--- src/rtl/uart_rx_fifo.sv ---
// 8N1 UART receiver with a small receive FIFO and sticky overflow/framing flags,
// presented to the CPU as one 16-bit status/data word.
module uart_rx_fifo #(
    parameter int CLKS_PER_BIT = 868,
    parameter int DEPTH        = 16
) (
    input  logic                      CLK_100MHz,
    input  logic                      RESET_N,
    input  logic                      CLK_CPU,
    input  logic                      UART_RX,
    input  logic                      RD,
    output logic [15:0]               DATA,
    output logic [$clog2(DEPTH):0]    COUNT
);

    localparam int CNT_W = (CLKS_PER_BIT > 2) ? $clog2(CLKS_PER_BIT) : 1;
    localparam int PTR_W = $clog2(DEPTH);

    localparam logic [CNT_W-1:0] BIT_LAST  = CNT_W'(CLKS_PER_BIT - 1);
    localparam logic [CNT_W-1:0] HALF_LAST = CNT_W'(CLKS_PER_BIT / 2 - 1);
    localparam logic [PTR_W:0]   FULL_CNT  = (PTR_W + 1)'(DEPTH);

    typedef enum logic [1:0] {
        ST_IDLE,
        ST_START,
        ST_DATA,
        ST_STOP
    } rx_state_t;

    rx_state_t        state, state_next;
    logic             rx_meta, rx_sync, rx_prev;
    logic             fall, bit_tick, half_tick, stop_tick;
    logic [CNT_W-1:0] clk_cnt;
    logic [2:0]       bit_idx;
    logic [7:0]       shift_reg;
    logic             push_req, ferr_set;

    logic [7:0]       mem [DEPTH];
    logic [PTR_W-1:0] wr_ptr, rd_ptr;
    logic [PTR_W:0]   count;
    logic             ovf, ferr;
    logic             cpu_rd, fifo_empty, fifo_full, push, pop, ovf_set;

    // NOTE: synchronizer resets to the idle level so releasing reset cannot look like a start edge.
    always_ff @(posedge CLK_100MHz or negedge RESET_N) begin
        if (!RESET_N) begin
            rx_meta <= 1'b1;
            rx_sync <= 1'b1;
            rx_prev <= 1'b1;
        end else begin
            rx_meta <= UART_RX;
            rx_sync <= rx_meta;
            rx_prev <= rx_sync;
        end
    end

    assign fall      = rx_prev & ~rx_sync;
    assign bit_tick  = (clk_cnt == BIT_LAST);
    assign half_tick = (clk_cnt == HALF_LAST);

    // NOTE: every always_comb output gets a default first so no path can infer a latch.
    always_comb begin
        state_next = state;
        stop_tick  = 1'b0;
        case (state)
            ST_IDLE:  if (fall) state_next = ST_START;
            ST_START: if (half_tick) state_next = rx_sync ? ST_IDLE : ST_DATA;
            ST_DATA:  if (bit_tick && bit_idx == 3'd7) state_next = ST_STOP;
            ST_STOP: begin
                if (bit_tick) begin
                    state_next = ST_IDLE;
                    stop_tick  = 1'b1;
                end
            end
            default:  state_next = ST_IDLE;
        endcase
    end

    always_ff @(posedge CLK_100MHz or negedge RESET_N) begin
        if (!RESET_N) begin
            state     <= ST_IDLE;
            clk_cnt   <= '0;
            bit_idx   <= '0;
            shift_reg <= '0;
            push_req  <= 1'b0;
            ferr_set  <= 1'b0;
        end else begin
            state <= state_next;
            // Period counter restarts on each state change and at every data-bit boundary.
            if (state_next != state || state == ST_IDLE || bit_tick)
                clk_cnt <= '0;
            else
                clk_cnt <= clk_cnt + CNT_W'(1);
            if (state == ST_IDLE && fall)
                bit_idx <= '0;
            if (state == ST_DATA && bit_tick) begin
                shift_reg <= {rx_sync, shift_reg[7:1]};
                bit_idx   <= bit_idx + 3'd1;
            end
            push_req <= stop_tick & rx_sync;
            ferr_set <= stop_tick & ~rx_sync;
        end
    end

    assign cpu_rd     = CLK_CPU & RD;
    assign fifo_empty = (count == '0);
    assign fifo_full  = (count == FULL_CNT);
    assign pop        = cpu_rd & ~fifo_empty;
    assign push       = push_req & (~fifo_full | pop);
    assign ovf_set    = push_req & fifo_full & ~pop;

    always_ff @(posedge CLK_100MHz or negedge RESET_N) begin
        if (!RESET_N) begin
            wr_ptr <= '0;
            rd_ptr <= '0;
            count  <= '0;
            ovf    <= 1'b0;
            ferr   <= 1'b0;
        end else begin
            if (push) wr_ptr <= wr_ptr + PTR_W'(1);
            if (pop)  rd_ptr <= rd_ptr + PTR_W'(1);
            case ({push, pop})
                2'b10:   count <= count + (PTR_W + 1)'(1);
                2'b01:   count <= count - (PTR_W + 1)'(1);
                default: count <= count;
            endcase
            ovf  <= ovf_set  | (ovf  & ~cpu_rd);
            ferr <= ferr_set | (ferr & ~cpu_rd);
        end
    end

    // NOTE: storage has no reset; the empty check below keeps stale entries invisible.
    always_ff @(posedge CLK_100MHz) begin
        if (push) mem[wr_ptr] <= shift_reg;
    end

    assign DATA  = {5'b0, ferr, ovf, ~fifo_empty, fifo_empty ? 8'h00 : mem[rd_ptr]};
    assign COUNT = count;

endmodule

--- config.mk ---
export PLATFORM = ihp-sg13g2
export DESIGN_NAME = uart_rx_fifo
export DESIGN_NICKNAME = d
export VERILOG_FILES = /design/src/rtl/uart_rx_fifo.sv
export SDC_FILE = /design/constraint.sdc
export NUM_CORES = 1
export LEC_CHECK = 0
export ABC_AREA = 1
export ABC_CLOCK_PERIOD_IN_PS = 1200
export BUFFER_PORTS_ARGS = -buffer_cell sg13g2_buf_4
export CORE_MARGIN = 24
export CORE_UTILIZATION = 40
export CTS_CLUSTER_SIZE = 7
export DETAILED_ROUTE_END_ITERATION = 8
export SLEW_MARGIN = 40
export SYNTH_ARGS = -nofsm -noshare
export SYNTH_HDL_FRONTEND = slang
export SYNTH_SLANG_ARGS = --single-unit
--- constraint.sdc ---
create_clock -name CLK_100MHz -period 1.2 [get_ports CLK_100MHz]
set_input_delay 0.24 -clock CLK_100MHz [delete_from_list [all_inputs] [get_ports CLK_100MHz]]
set_output_delay 0.24 -clock CLK_100MHz [all_outputs]
set_load 0.01 [all_outputs]
======== Word level (Yosys, flattened, before mapping) ========
Memories as Yosys holds them, arrays and structs flattened.
Cells that the tools add are included.
Widths: inputs -> output; s select.
operators by class
  reduce and logical (&&, ||, !) cells .... 9
  add/subtract/negate cells ............... 6
  muxes and demuxes ....................... 15
  bitwise gates (word level) .............. 18
  eq/ne operators ......................... 10
operators by type and width
  operator               number
  $add 10x1->10 const B  1
  $and 1x1->1            10
  $eq 10x10->1 const B   1
  $eq 10x9->1 const B    1
  $mux 10                1
  $mux 2                 5
  $pmux 5 s2             1
  $add 4x1->4 const B    2
  $mux 8                 1
  $pmux 2 s4             1
  $eq 2x2->1 const B     3
  $mux 3                 2
  $add 5x1->5 const B    1
  $eq 5x5->1 const B     1
  $logic_not 5->1        1
  $not 1->1              5
  $sub 5x1->5 const B    1
  $eq 2x1->1 const B     2
  $mux 1                 4
  $reduce_bool 2->1      2
  $add 3x1->3 const B    1
  $eq 3x3->1 const B     1
  $logic_and 1x1->1      3
  $or 1x1->1             3
  3 further kinds        4
word-level totals
  word-level logic and storage cells ...... 73
  memories kept ........................... 1
  register bits ........................... 43
  bits in writable memories ............... 128
  input bits .............................. 5
  output and inout bits ................... 21
memories
  name  words  bits a word  read ports  clocked after Yosys merged registers in  write ports  line  text
  mem   16     8            1           0                                        1            38    logic [7:0] mem [DEPTH];

======== Logic depth before layout (Yosys ltp) ========
Gate-level depths: netlist of the first run.
  depth after elaboration ................. 8
  gate-level depth with buffers ........... 12
  gate-level depth less buffers ........... 12

======== Least setup slack after synthesis of the first run ========
No wires, ideal clock.
  path kind ............................... reg2reg
  start ................................... register count[0], in the netlist COUNT[0]
  end ..................................... memory mem[7][7]
  buffers on the path ..................... 2
  arrival ................................. 1.023 ns
  data required time ...................... 1.072 ns
  setup slack ............................. 0.049 ns
  clock period less this slack ............ 1.151 ns
  cell stages (with the launch flop) ...... 11
  setup time .............................. 0.128 ns
  cell sequence ........................... dfrbpq_1 > nor2_2 > nand2_2 > nor3_2 > nor2_2 > inv_4 > nor2_2 > nand4_1 > buf_4 > buf_16 > o21ai_1
between the ends
  word-level cells in the longest chain between the ends .. 7
  elaborated cells on any way between the ends .. 9
  those cells by class .................... eq/ne (1); mux (2); bitwise (5); reduce/logical (1)
RTL lines
  what                              line  text
  start, declared                   40    logic [PTR_W:0] count;
  start signal, assigned            123   2'b10: count <= count + (PTR_W + 1)'(1);
  start signal, assigned            124   2'b01: count <= count - (PTR_W + 1)'(1);
  start signal, assigned            125   default: count <= count;
  $logic_not 5->1                   106   assign fifo_empty = (count == '0);
  $not 1->1                         108   assign pop = cpu_rd & ~fifo_empty;
  $and 1x1->1                       108
  $or 1x1->1 (*)                    109   assign push = push_req & (~fifo_full | pop);
  $and 1x1->1 (*)                   109
  $mux 1 (*)                        134   if (push) mem[wr_ptr] <= shift_reg;
  $mux 1 (implied by the code) (*)  134
  end, declared                     38
Mark *: on every way between the ends. The rest lies on a longest branch, timed or not.

======== Worst setup path in the final report of the first run ========
  start ................................... register rd_ptr[0]
  end ..................................... output port DATA[7]
between the ends
  word-level cells in the longest chain between the ends .. 2
RTL lines
  what                    line  text
  start, declared         39    logic [PTR_W-1:0] wr_ptr, rd_ptr;
  start signal, assigned  121   if (pop) rd_ptr <= rd_ptr + PTR_W'(1);
  $mem_v2 16x8            --
  $mux 8                  137   assign DATA = {5'b0, ferr, ovf, ~fifo_empty, fifo_empty ? 8'h00 : mem[rd_ptr]};
  end, declared           12    output logic [15:0] DATA,
Every way passes these cells.

==> metrics.md, run 1 <==
| Metric | Value |
|---|---|
| Total negative slack | -5.947 ns |
| Worst path arrival time | 1.48 ns |
| Htree depth | 5 |
| Design Area, Final | approximately 20,000 um2 |
| Num tapcells | 0 |
| Synth area leader | dfrbpq_1 |
| Clock period minus worst slack | about 1.7 ns |
| Vias per cell | 5.582 |
| Final hold viol count | 0 |
| IO Pins | 26 |
| Clock buffer depth | 3 |
| Reg-to-Reg Start | COUNT[0] |
| Worst-skew pair later-pin latency | between 0.3 and 0.4 ns |
| Mapped Avg Cell Area | about 16 um2 |
| Routed vias | between 6,000 and 7,000 |
| Violations in the final reports | max-fanout violations, negative setup slack |
| Die X | ~240 um |
| Synth top area share | a little under three fifths |
| CP Capture Type | output port |
| Unique masters post-synth | 35 |
| Flops & latches, synth | between 150 and 200 |
| IO Port Bufs | 20 |
| Hold_ws | approximately 0.067 ns |
| Root buffer cell | buf_8 |
| Final setup fails | 92 |
| Ant. Diodes | 0 |
| CP max FO | 4 |
| Detailed Place HPWL | around 23 mm |
| Mapped Area | around 15,000 um2 |
| Number of global-route vias before repair | roughly 7,000 |
| Worst Path Required | around 0.96 ns |
| Row count | 50 |
| Drc violations | 0 |
| Origin of the worst setup path | rd_ptr[0] |
| Chip height | approximately 240 um |
| CTS tree | done |
| Pin count of the biggest net entering global routing | 17 |
| Reg2Reg Depth | 11 |
| Initial DRT Pass Iterations | 4 |
| Synth Instances | between 900 and 1,000 |
| Slew of the pin with the lowest slew margin | 0.2991 ns |
| Max-fanout violation count | 1 |
| Top-count cell post-synth | nand2_1 |
| CTS Buf Count | a little under 50 |
| Setup crit start kind | flip-flop |
| Peak Freq | between 500 and 600 MHz |
| DR iter-0 viols | ~390 |
| LEAKAGE | 1174 nW |
| Gr ovfl total | 0 |
| Top cells by area, synth | dfrbpq_1 (56%), o21ai_1 (8.9%), nand2_1 (8.6%) |
| Relative slew margins | about nine tenths |
| Die ar. | roughly 58,000 um2 |
| Final-stage net count | approximately 1,200 |
| Initial core utilization | between 40% and 50% |
| Antenna-violating nets left | 0 |
| CTS sink cnt | approximately 170 |
| Synthesis Warnings | 1 |
| Area added between synthesis and finish | 35.06% |
| Hold Path Class | input pin to asynchronous set/reset pin |
| Global-route wire length before repair | about 46 mm |
| Max cap viols | 0 |
| RePlAce Congestion | between 0.4 and 0.5 |
| Power per Cell Area | slightly above 900 nW/um2 |
| Post-Route WL | approximately 31 mm |
| Synth Flop Type | dfrbpq_1 |
| Share of cells above drive strength 1 | about a quarter |
| GRT Resource Usage Total | slightly below 7% |
| Critical path class | flip-flop to output port |
| Most instantiated cells after synthesis | nand2_1 (176), dfrbpq_1 (171), o21ai_1 (145), nand3_1 (95), nand2b_1 (62) |
| Initial antenna violation count | 0 |
| Outcome | complete, but fails checks |
| Post-synthesis sequential area ratio | 56.40% |
| Final slew viol count | 0 |
| Placement-stage cell area | between 15,000 and 20,000 um2 |
| Worst reg2reg path endpoint | mem[12][2] |
| Clk_skew | about 0.0066 ns |
| Number of flip-flops in the largest register | 128 |
| Final period util | 143.2% |
| Post-route setup slack | -0.5187 ns |
| Peak supply drop | 21.82 mV |
| Place WS | -0.2821 ns |
| Unrepaired setup endpoints after global routing | true |
| Core Area | ~36,000 um2 |
| Worst-path clk slew | roughly 0.030 ns |
| Reg2reg setup slack | -0.07 ns |
| Routed WL per cell | between 20 and 25 um |
-- stage by stage --
stage | power [W] | instances | utilization, %
2_1_floorplan | 0.009971 | 1035 | -
3_3_place_gp | 0.01161 | 1140 | 46.89
3_5_place_dp | 0.01166 | 1142 | 46.93
4_1_cts | 0.01810 | 1212 | 52.24
5_1_grt | 0.01910 | 1237 | 55.14
6_report | 0.01844 | 1237 | 55.14
-- cells in the final DEF, fill, tap and decap left out, drive strengths merged, types with 2 or more instances in the layout --
cell type,synthesis,final
a21o,2,2
a21oi,35,35
a22oi,12,12
and2,3,3
buf,71,261
dfrbpq,171,171
inv,52,63
nand2,181,181
nand2b,62,62
nand3,95,95
nand3b,2,2
nand4,2,2
nor2,36,36
nor2b,3,3
nor3,11,11
nor4,5,5
o21ai,145,145
tiehi,1,128
tielo,1,5
xnor2,10,10
-- final cells by class --
| type | count | area [um2] |
|---|---|---|
| Clock buffer | 49 | 1504 |
| Clock inverter | 11 | 59.88 |
| Fill cell | 1932 | 16320 |
| Inverter | 52 | 319.3 |
| Multi-Input combinational cell | 608 | 5601 |
| Sequential cell | 171 | 8388 |
| Tie cell | 133 | 965.3 |
| Timing Repair Buffer | 213 | 3222 |
-- timing repair --
action	CTS	global route
setup endpoints to repair	9	120
hold endpoints to repair	1	0
hold buffers	1	0
pin swaps	19	38
gates resized for setup	41	128
setup buffers	9	26
-- how the worst max path moves through the flow --
| stage | endpoint | slack [ns] | cells past startpoint |
|---|---|---|---|
| after global placement | DATA[7] | -0.15 | 9 |
| after floorplan | mem[7][7] | 0.05 | 10 |
| after global routing | DATA[7] | -0.59 | 9 |
| after CTS | DATA[6] | -0.50 | 10 |
| after detailed placement | DATA[6] | -0.28 | 10 |
| final | DATA[7] | -0.52 | 9 |
-- metal layers --
| layer | wire length, um | vias to the layer above | track usage, % |
|---|---|---|---|
| Metal1 | - | 3664 | - |
| Metal2 | 16950 | 3102 | 16.98 |
| Metal3 | 12910 | 136 | 11.04 |
| Metal4 | 953 | 3 | 0.09730 |
| Metal5 | 17 | - | 0 |
-- worst max-delay path, cell delays in order, from the launching register on --
cell and delay, ns:
dfrbpq_2 0.20, buf_8 0.09, buf_8 0.07, buf_8 0.07, o21ai_1 0.12, a21oi_2 0.07
nor4_2 0.17, nand3b_1 0.12, a21oi_2 0.09, buf_8 0.10
-- cells by family after synthesis --
logic type	after synthesis	share of synthesized area (%)
DFF	171	56.40
xor gates and xnor gates	11	1.075
buffers and inverters	123	7.611
and+or+nand+nor	401	22.51
other	2	0.09773
muxes	1	0.1222
AOI/OAI and AO/OA	195	12.18
-- report_power, final --
part,internal [W],switching (W)
Clock,0.00398,0.00189
Combinational,0.00226,0.00214
Sequential,0.00804,0.000130
(Power assumes the default switching activity.)
==> run 2, diff against run 1 <==
--- a/config.mk
+++ b/config.mk
@@ -12,6 +12,7 @@
 export CORE_UTILIZATION = 40
 export CTS_CLUSTER_SIZE = 7
 export DETAILED_ROUTE_END_ITERATION = 8
+export SKIP_CTS_REPAIR_TIMING = 1
 export SLEW_MARGIN = 40
 export SYNTH_ARGS = -nofsm -noshare
 export SYNTH_HDL_FRONTEND = slang
==> run 2 against run 1 <==
Compared with the run above: die area unchanged; flip-flop and latch count is the same; clock skew increased by 0.00076 ns; maximum frequency is 0.20% higher; sequential share of layout area increased by 0.44 points; highest routed layer unchanged; the flow still finishes with violations (max-fanout violations, negative setup slack); worst hold slack barely moved; critical path type unchanged; cell count decreased by 0.57%.
==> metrics.md, run 2 (same netlist as run 1, synthesis figures left out) <==
| Metric | Value |
|---|---|
| Outcome | complete, but fails checks |
| Violations in the final reports | max-fanout violations, negative setup slack |
| CP max FO | 8 |
| Number of flip-flops in the largest register | between 100 and 150 |
| Routed WL per cell | roughly 25 um |
| IO Port Bufs | 20 |
| Post-Route WL | 30.43 mm |
| Reg2Reg Depth | 11 |
| Busiest grt layer | Metal2 |
| Initial DRT Pass Iterations | 4 |
| Power per Cell Area | approximately 910 nW/um2 |
| Wl on Metal2 | 16.75 mm |
| Final period util | 142.9% |
| Final slew viol count | 0 |
| CTS tree | done |
| Num tapcells | 0 |
| Clock period minus worst slack | between 1.5 and 2 ns |
| IO Pins | 26 |
| GR Layer Usage Metal3 | between 10% and 20% |
| Root buffer cell | buf_8 |
| Antenna-violating nets left | 0 |
| Commonest non-fill, non-tap cells in the layout | dfrbpq_1 (165), o21ai_1 (145), nand2_1 (128), tiehi (128), nand3_1 (95) |
| Post-route setup slack | -0.5152 ns |
| CTS sink cnt | 171 |
| Critical path class | flip-flop to output port |
| Grt Metal4 use | less than 1% |
| DR WL Metal4 | approximately 840 um |
| Number of global-route vias before repair | 6,858 |
| Relative slew margins | about nine tenths |
| Final hold viol count | 0 |
| Max-fanout violation count | 1 |
| Max cap viols | 0 |
| Most common cell after layout, fill and taps aside | dfrbpq_1 |
| Hold Path Class | input pin to asynchronous set/reset pin |
| CP Capture Type | output port |
| GRT Resource Usage Total | 6.775% |
| Initial antenna violation count | 0 |
| CTS Buf Count | ~50 |
| Filler cell count | between 1,500 and 2,000 |
| Area added between synthesis and finish | 33.67% |
| CP max stage delay | around 0.21 ns |
| Layout Cells excl Fill | 1,230 |
| Detailed Place HPWL | roughly 23 mm |
| Clock buffer depth | 3 |
| Vias per cell | ~5.5 |
| Htree depth | 5 |
| Die ar. | between 50,000 and 60,000 um2 |
| DR iter-0 viols | between 300 and 400 |
| Unrepaired setup endpoints after global routing | true |
| LEAKAGE | about 1200 nW |
| Worst-skew pair later-pin latency | approximately 0.37 ns |
| DR WL Metal3 | between 10 and 15 mm |
| Row count | 50 |
| Gr ovfl total | 0 |
| Clk_skew | 0.007359 ns |
| DP Cell Count | between 1,000 and 1,500 |
| Ant. Diodes | 0 |
| CP max stage cell | dfrbpq_2 |
| Initial core utilization | between 40% and 50% |
| Pin count of the biggest net entering global routing | 17 |
| Cells along the critical path | buf_8, buf_4, buf_8, buf_8, nand2b_1, nand3_1, nand3_1, nand3_1, a21oi_1, buf_4 |
| Routed vias | between 6,000 and 7,000 |
| Worst Path Required | ~0.96 ns |
| Largest delay share family, worst path | buffers and inverters |
| Metal2 Resource Use GR | 16.62% |
| Buf/Inv on CP | 5 |
| Share of cells above drive strength 1 | between 20% and 30% |
| RePlAce Congestion | 0.4617 |
| Die X | roughly 240 um |
| Drc violations | 0 |
| Worst-path clk slew | ~0.03 ns |
| Chip height | between 200 and 250 um |
| Final setup fails | 96 |
| Worst path arrival time | between 1 and 1.5 ns |
| Setup crit start kind | flip-flop |
| Util after Layout | a little over half |
| Slew of the pin with the lowest slew margin | between 0.3 and 0.4 ns |
| Worst path depth | 10 |
| Global-route wire length before repair | approximately 45 mm |
| Core Area | 36,380 um2 |
| Final-stage net count | 1,226 |
| Peak Freq | approximately 580 MHz |
| Peak supply drop | 21.50 mV |
-- run 2: cell count changes in the layout (fill, tap and decap cells not counted) --
cell,change
buf_8,-1
buf_4,+2
inv_4,-1
inv_1,+1
a21oi_1,+2
a21oi_2,-2
buf_1,-2
nand2_2,-5
buf_16,-3
buf_2,-3
nand2_1,+5
-- run 2: layer usage --
| layer | vias up | share of wire (%) |
|---|---|---|
| Metal3 | 127 | 42 |
| Metal1 | 3651 | - |
| Metal5 | - | 0.056 |
| Metal2 | 3034 | 55 |
| Metal4 | 3 | 2.8 |
-- run 2: area by class of cell --
type / count / area [um2] / share of cell area (%)
clock buffers: 49 / 1504 / 7.576
clock inverters: 11 / 59.88 / 0.3016
inverters: 52 / 313.9 / 1.581
multi-input cells: 608 / 5572 / 28.07
flip-flops and latches: 171 / 8388 / 42.25
tie cells: 133 / 965.3 / 4.862
repair buffers: 206 / 3050 / 15.36
-- run 2: final timing paths --
| check | slack, ns | startpoint | to |
|---|---|---|---|
| max reg2reg | -0.07 | COUNT[0] | mem[1][4] |
| min reg2reg | 0.19 | rx_meta | rx_sync |
| max in group asynchronous | 0.70 | RESET_N | state[1] |
| max | -0.52 | rd_ptr[0] | DATA[6] |
| min in group CLK_100MHz | 0.13 | CLK_CPU | ferr |
| min | 0.07 | RESET_N | clk_cnt[9] |
-- run 2: power by group --
group	total [W]	switching [W]	internal, W
registers	0.00817	0.000131	0.00804
logic	0.00409	0.00206	0.00203
clock network	0.00587	0.00189	0.00398
total	0.0181	0.00407	0.0141
-- run 2: stage by stage --
step                      setup TNS, ns  area (um2)  hold WS [ns]  worst slack [ns]  total power (W)
after global routing             -18.25       19850       0.04156           -0.5792          0.01879
after floorplan                       0       15800        0.1836           0.04914         0.009971
after global placement           -5.567       17060        0.1852           -0.1505          0.01161
after detailed placement         -7.112       17070        0.1889           -0.2821          0.01166
final                            -6.227       19850       0.06763           -0.5152          0.01813
after CTS                        -4.829       18640      -0.03769           -0.6866          0.01752
==> run 3, diff against run 2 <==
--- a/config.mk
+++ b/config.mk
@@ -9,7 +9,7 @@
 export ABC_CLOCK_PERIOD_IN_PS = 1200
 export BUFFER_PORTS_ARGS = -buffer_cell sg13g2_buf_4
 export CORE_MARGIN = 24
-export CORE_UTILIZATION = 40
+export CORE_UTILIZATION = 25
 export CTS_CLUSTER_SIZE = 7
 export DETAILED_ROUTE_END_ITERATION = 8
 export SKIP_CTS_REPAIR_TIMING = 1
==> run 3 against run 2 <==
Compared with the run above: the flow still finishes with violations (max-fanout violations, negative setup slack); via count grew 1.1%; clock skew grew 0.0081 ns; clock-buffer cell count is the same; die area grew 47%; global-route usage shrank 2.3 points; sequential power is essentially flat; cell count grew 0.65%; non-clock buffer count grew 8; critical path type unchanged; largest cell class unchanged.
==> metrics.md, run 3 (same netlist as run 1, synthesis figures left out) <==
| Metric | Value |
|---|---|
| Final setup fails | 125 |
| Routed WL per cell | between 20 and 25 um |
| Post-route setup slack | -0.4764 ns |
| Worst Path Required | around 0.96 ns |
| Overall power | approximately 0.018 W |
| Reg2Reg Depth | 12 |
| Detailed Place HPWL | roughly 22 mm |
| Most common cell after layout, fill and taps aside | dfrbpq_1 |
| Commonest non-fill, non-tap cells in the layout | dfrbpq_1 (164), o21ai_1 (145), tiehi (128) |
| Worst-path clk slew | about 0.03 ns |
| Clk_skew | between 0.015 and 0.02 ns |
| Die ar. | about 85,000 um2 |
| Clock buffer depth | 3 |
| Initial DRT Pass Iterations | 5 |
| Max cap viols | 0 |
| CP max FO | 8 |
| Drc violations | 0 |
| Ant. Diodes | 0 |
| Relative slew margins | around 87% |
| Final period util | 139.7% |
| CP Capture Type | output port |
| Peak supply drop | 34.33 mV |
| CTS tree | done |
| Htree depth | 5 |
| Antenna-violating nets left | 0 |
| Initial core utilization | between 20 and 30% |
| Critical path class | flip-flop to output port |
| DR iter-0 viols | between 300 and 400 |
| Global-route wire length before repair | approximately 45 mm |
| Setup crit start kind | flip-flop |
| Critical Path End | DATA[1] |
| GRT Resource Usage Total | approximately 4.5% |
| Hold_ws | slightly above 0.08 ns |
| Root buffer cell | buf_8 |
| IO Pins | 26 |
| Initial antenna violation count | 0 |
| LEAKAGE | around 2500 nW |
| Final slew viol count | 0 |
| Post-Route WL | 29.82 mm |
| Final-stage net count | roughly 1,200 |
| Pin count of the biggest net entering global routing | 17 |
| Unrepaired setup endpoints after global routing | true |
| Worst path arrival time | 1.44 ns |
| Reg-to-Reg Start | COUNT[0] |
| CTS sink cnt | 171 |
| Reg2reg setup slack | -0.11 ns |
| Slew of the pin with the lowest slew margin | approximately 0.32 ns |
| Num tapcells | 0 |
| IO Port Bufs | 20 |
| Area added between synthesis and finish | 34.89% |
| CTS Buf Count | a little under 50 |
| Number of global-route vias before repair | 6,759 |
| Clock period minus worst slack | ~1.7 ns |
| Share of cells above drive strength 1 | between 20% and 30% |
| RePlAce Congestion | between 0.4 and 0.5 |
| Hold Path Class | input pin to asynchronous set/reset pin |
| Row count | 63 |
| Final hold viol count | 0 |
| Place WS | -0.2041 ns |
| Violations in the final reports | max-fanout violations, negative setup slack |
| Worst-skew pair later-pin latency | about 0.37 ns |
| Outcome | complete, but fails checks |
| Power per Cell Area | about 910 nW/um2 |
| Max-fanout violation count | 1 |
| Origin of the worst setup path | rd_ptr[0] |
| Core Area | roughly 58,000 um2 |
| Number of flip-flops in the largest register | roughly 130 |
| Chip height | about 290 um |
| Peak Freq | around 600 MHz |
| Vias per cell | 5.565 |
| Worst reg2reg path endpoint | mem[2][2] |
| Routed vias | between 6,000 and 7,000 |
| Gr ovfl total | 0 |
| Die X | 291.7 um |
[run 3: cell count changes in the layout (fill, tap and decap cells not counted), sizes merged]
cell / previous run / this run
buf: 254 / 262
[run 3: how the worst min path moves through the flow]
stage,start,slack [ns],to
after floorplan,rx_meta,0.18,rx_sync
after global placement,rx_meta,0.18,rx_sync
after detailed placement,rx_meta,0.18,rx_sync
after CTS,UART_RX,-0.02,rx_meta
after global routing,RESET_N,0.06,state[1]
final,RESET_N,0.08,state[1]
[run 3: power by group]
part | internal, W | switching, W | total [W]
combinational | 0.00196 | 0.00210 | 0.00406
clock | 0.00398 | 0.00191 | 0.00590
sequential | 0.00805 | 0.000141 | 0.00819
total | 0.0140 | 0.00415 | 0.0181
[run 3: through the flow]
stage	instance area (um2)	utilization, %	setup TNS, ns	cells
floorplan	15800	-	0	1035
global placement	17140	29.58	-12.08	1143
detailed placement	17140	29.58	-14.17	1143
CTS	18700	32.28	-4.490	1203
global route	20030	34.57	-26.69	1238
finish	20030	34.57	-10.23	1238
[run 3: worst max-delay path, cell delays in order (launching register included)]
cell and delay, ns:
dfrbpq_2 0.22, buf_8 0.10, buf_8 0.09, buf_1 0.11
nand2b_1 0.06, nand3_1 0.09, nand3_1 0.06, nand3_1 0.12
a21oi_2 0.11, buf_4 0.11
[run 3: per-layer routing]
metal | wire length [um] | GRT usage [%] | vias up
Metal2 | 16760 | 11.36 | 3110
Metal5 | 0 | 0 | -
Metal3 | 12300 | 7.053 | 114
Metal1 | - | - | 3665
Metal4 | 761 | 0 | 0
[run 3: area by class of cell]
type / instances / area, um2
clock inverters: 11 / 59.88
inverters: 52 / 321.1
clock buffers: 49 / 1504
multi-input cells: 608 / 5612
repair buffers: 214 / 3182
fillers: 3692 / 37920
flip-flops and latches: 171 / 8390
tie cells: 133 / 965.3
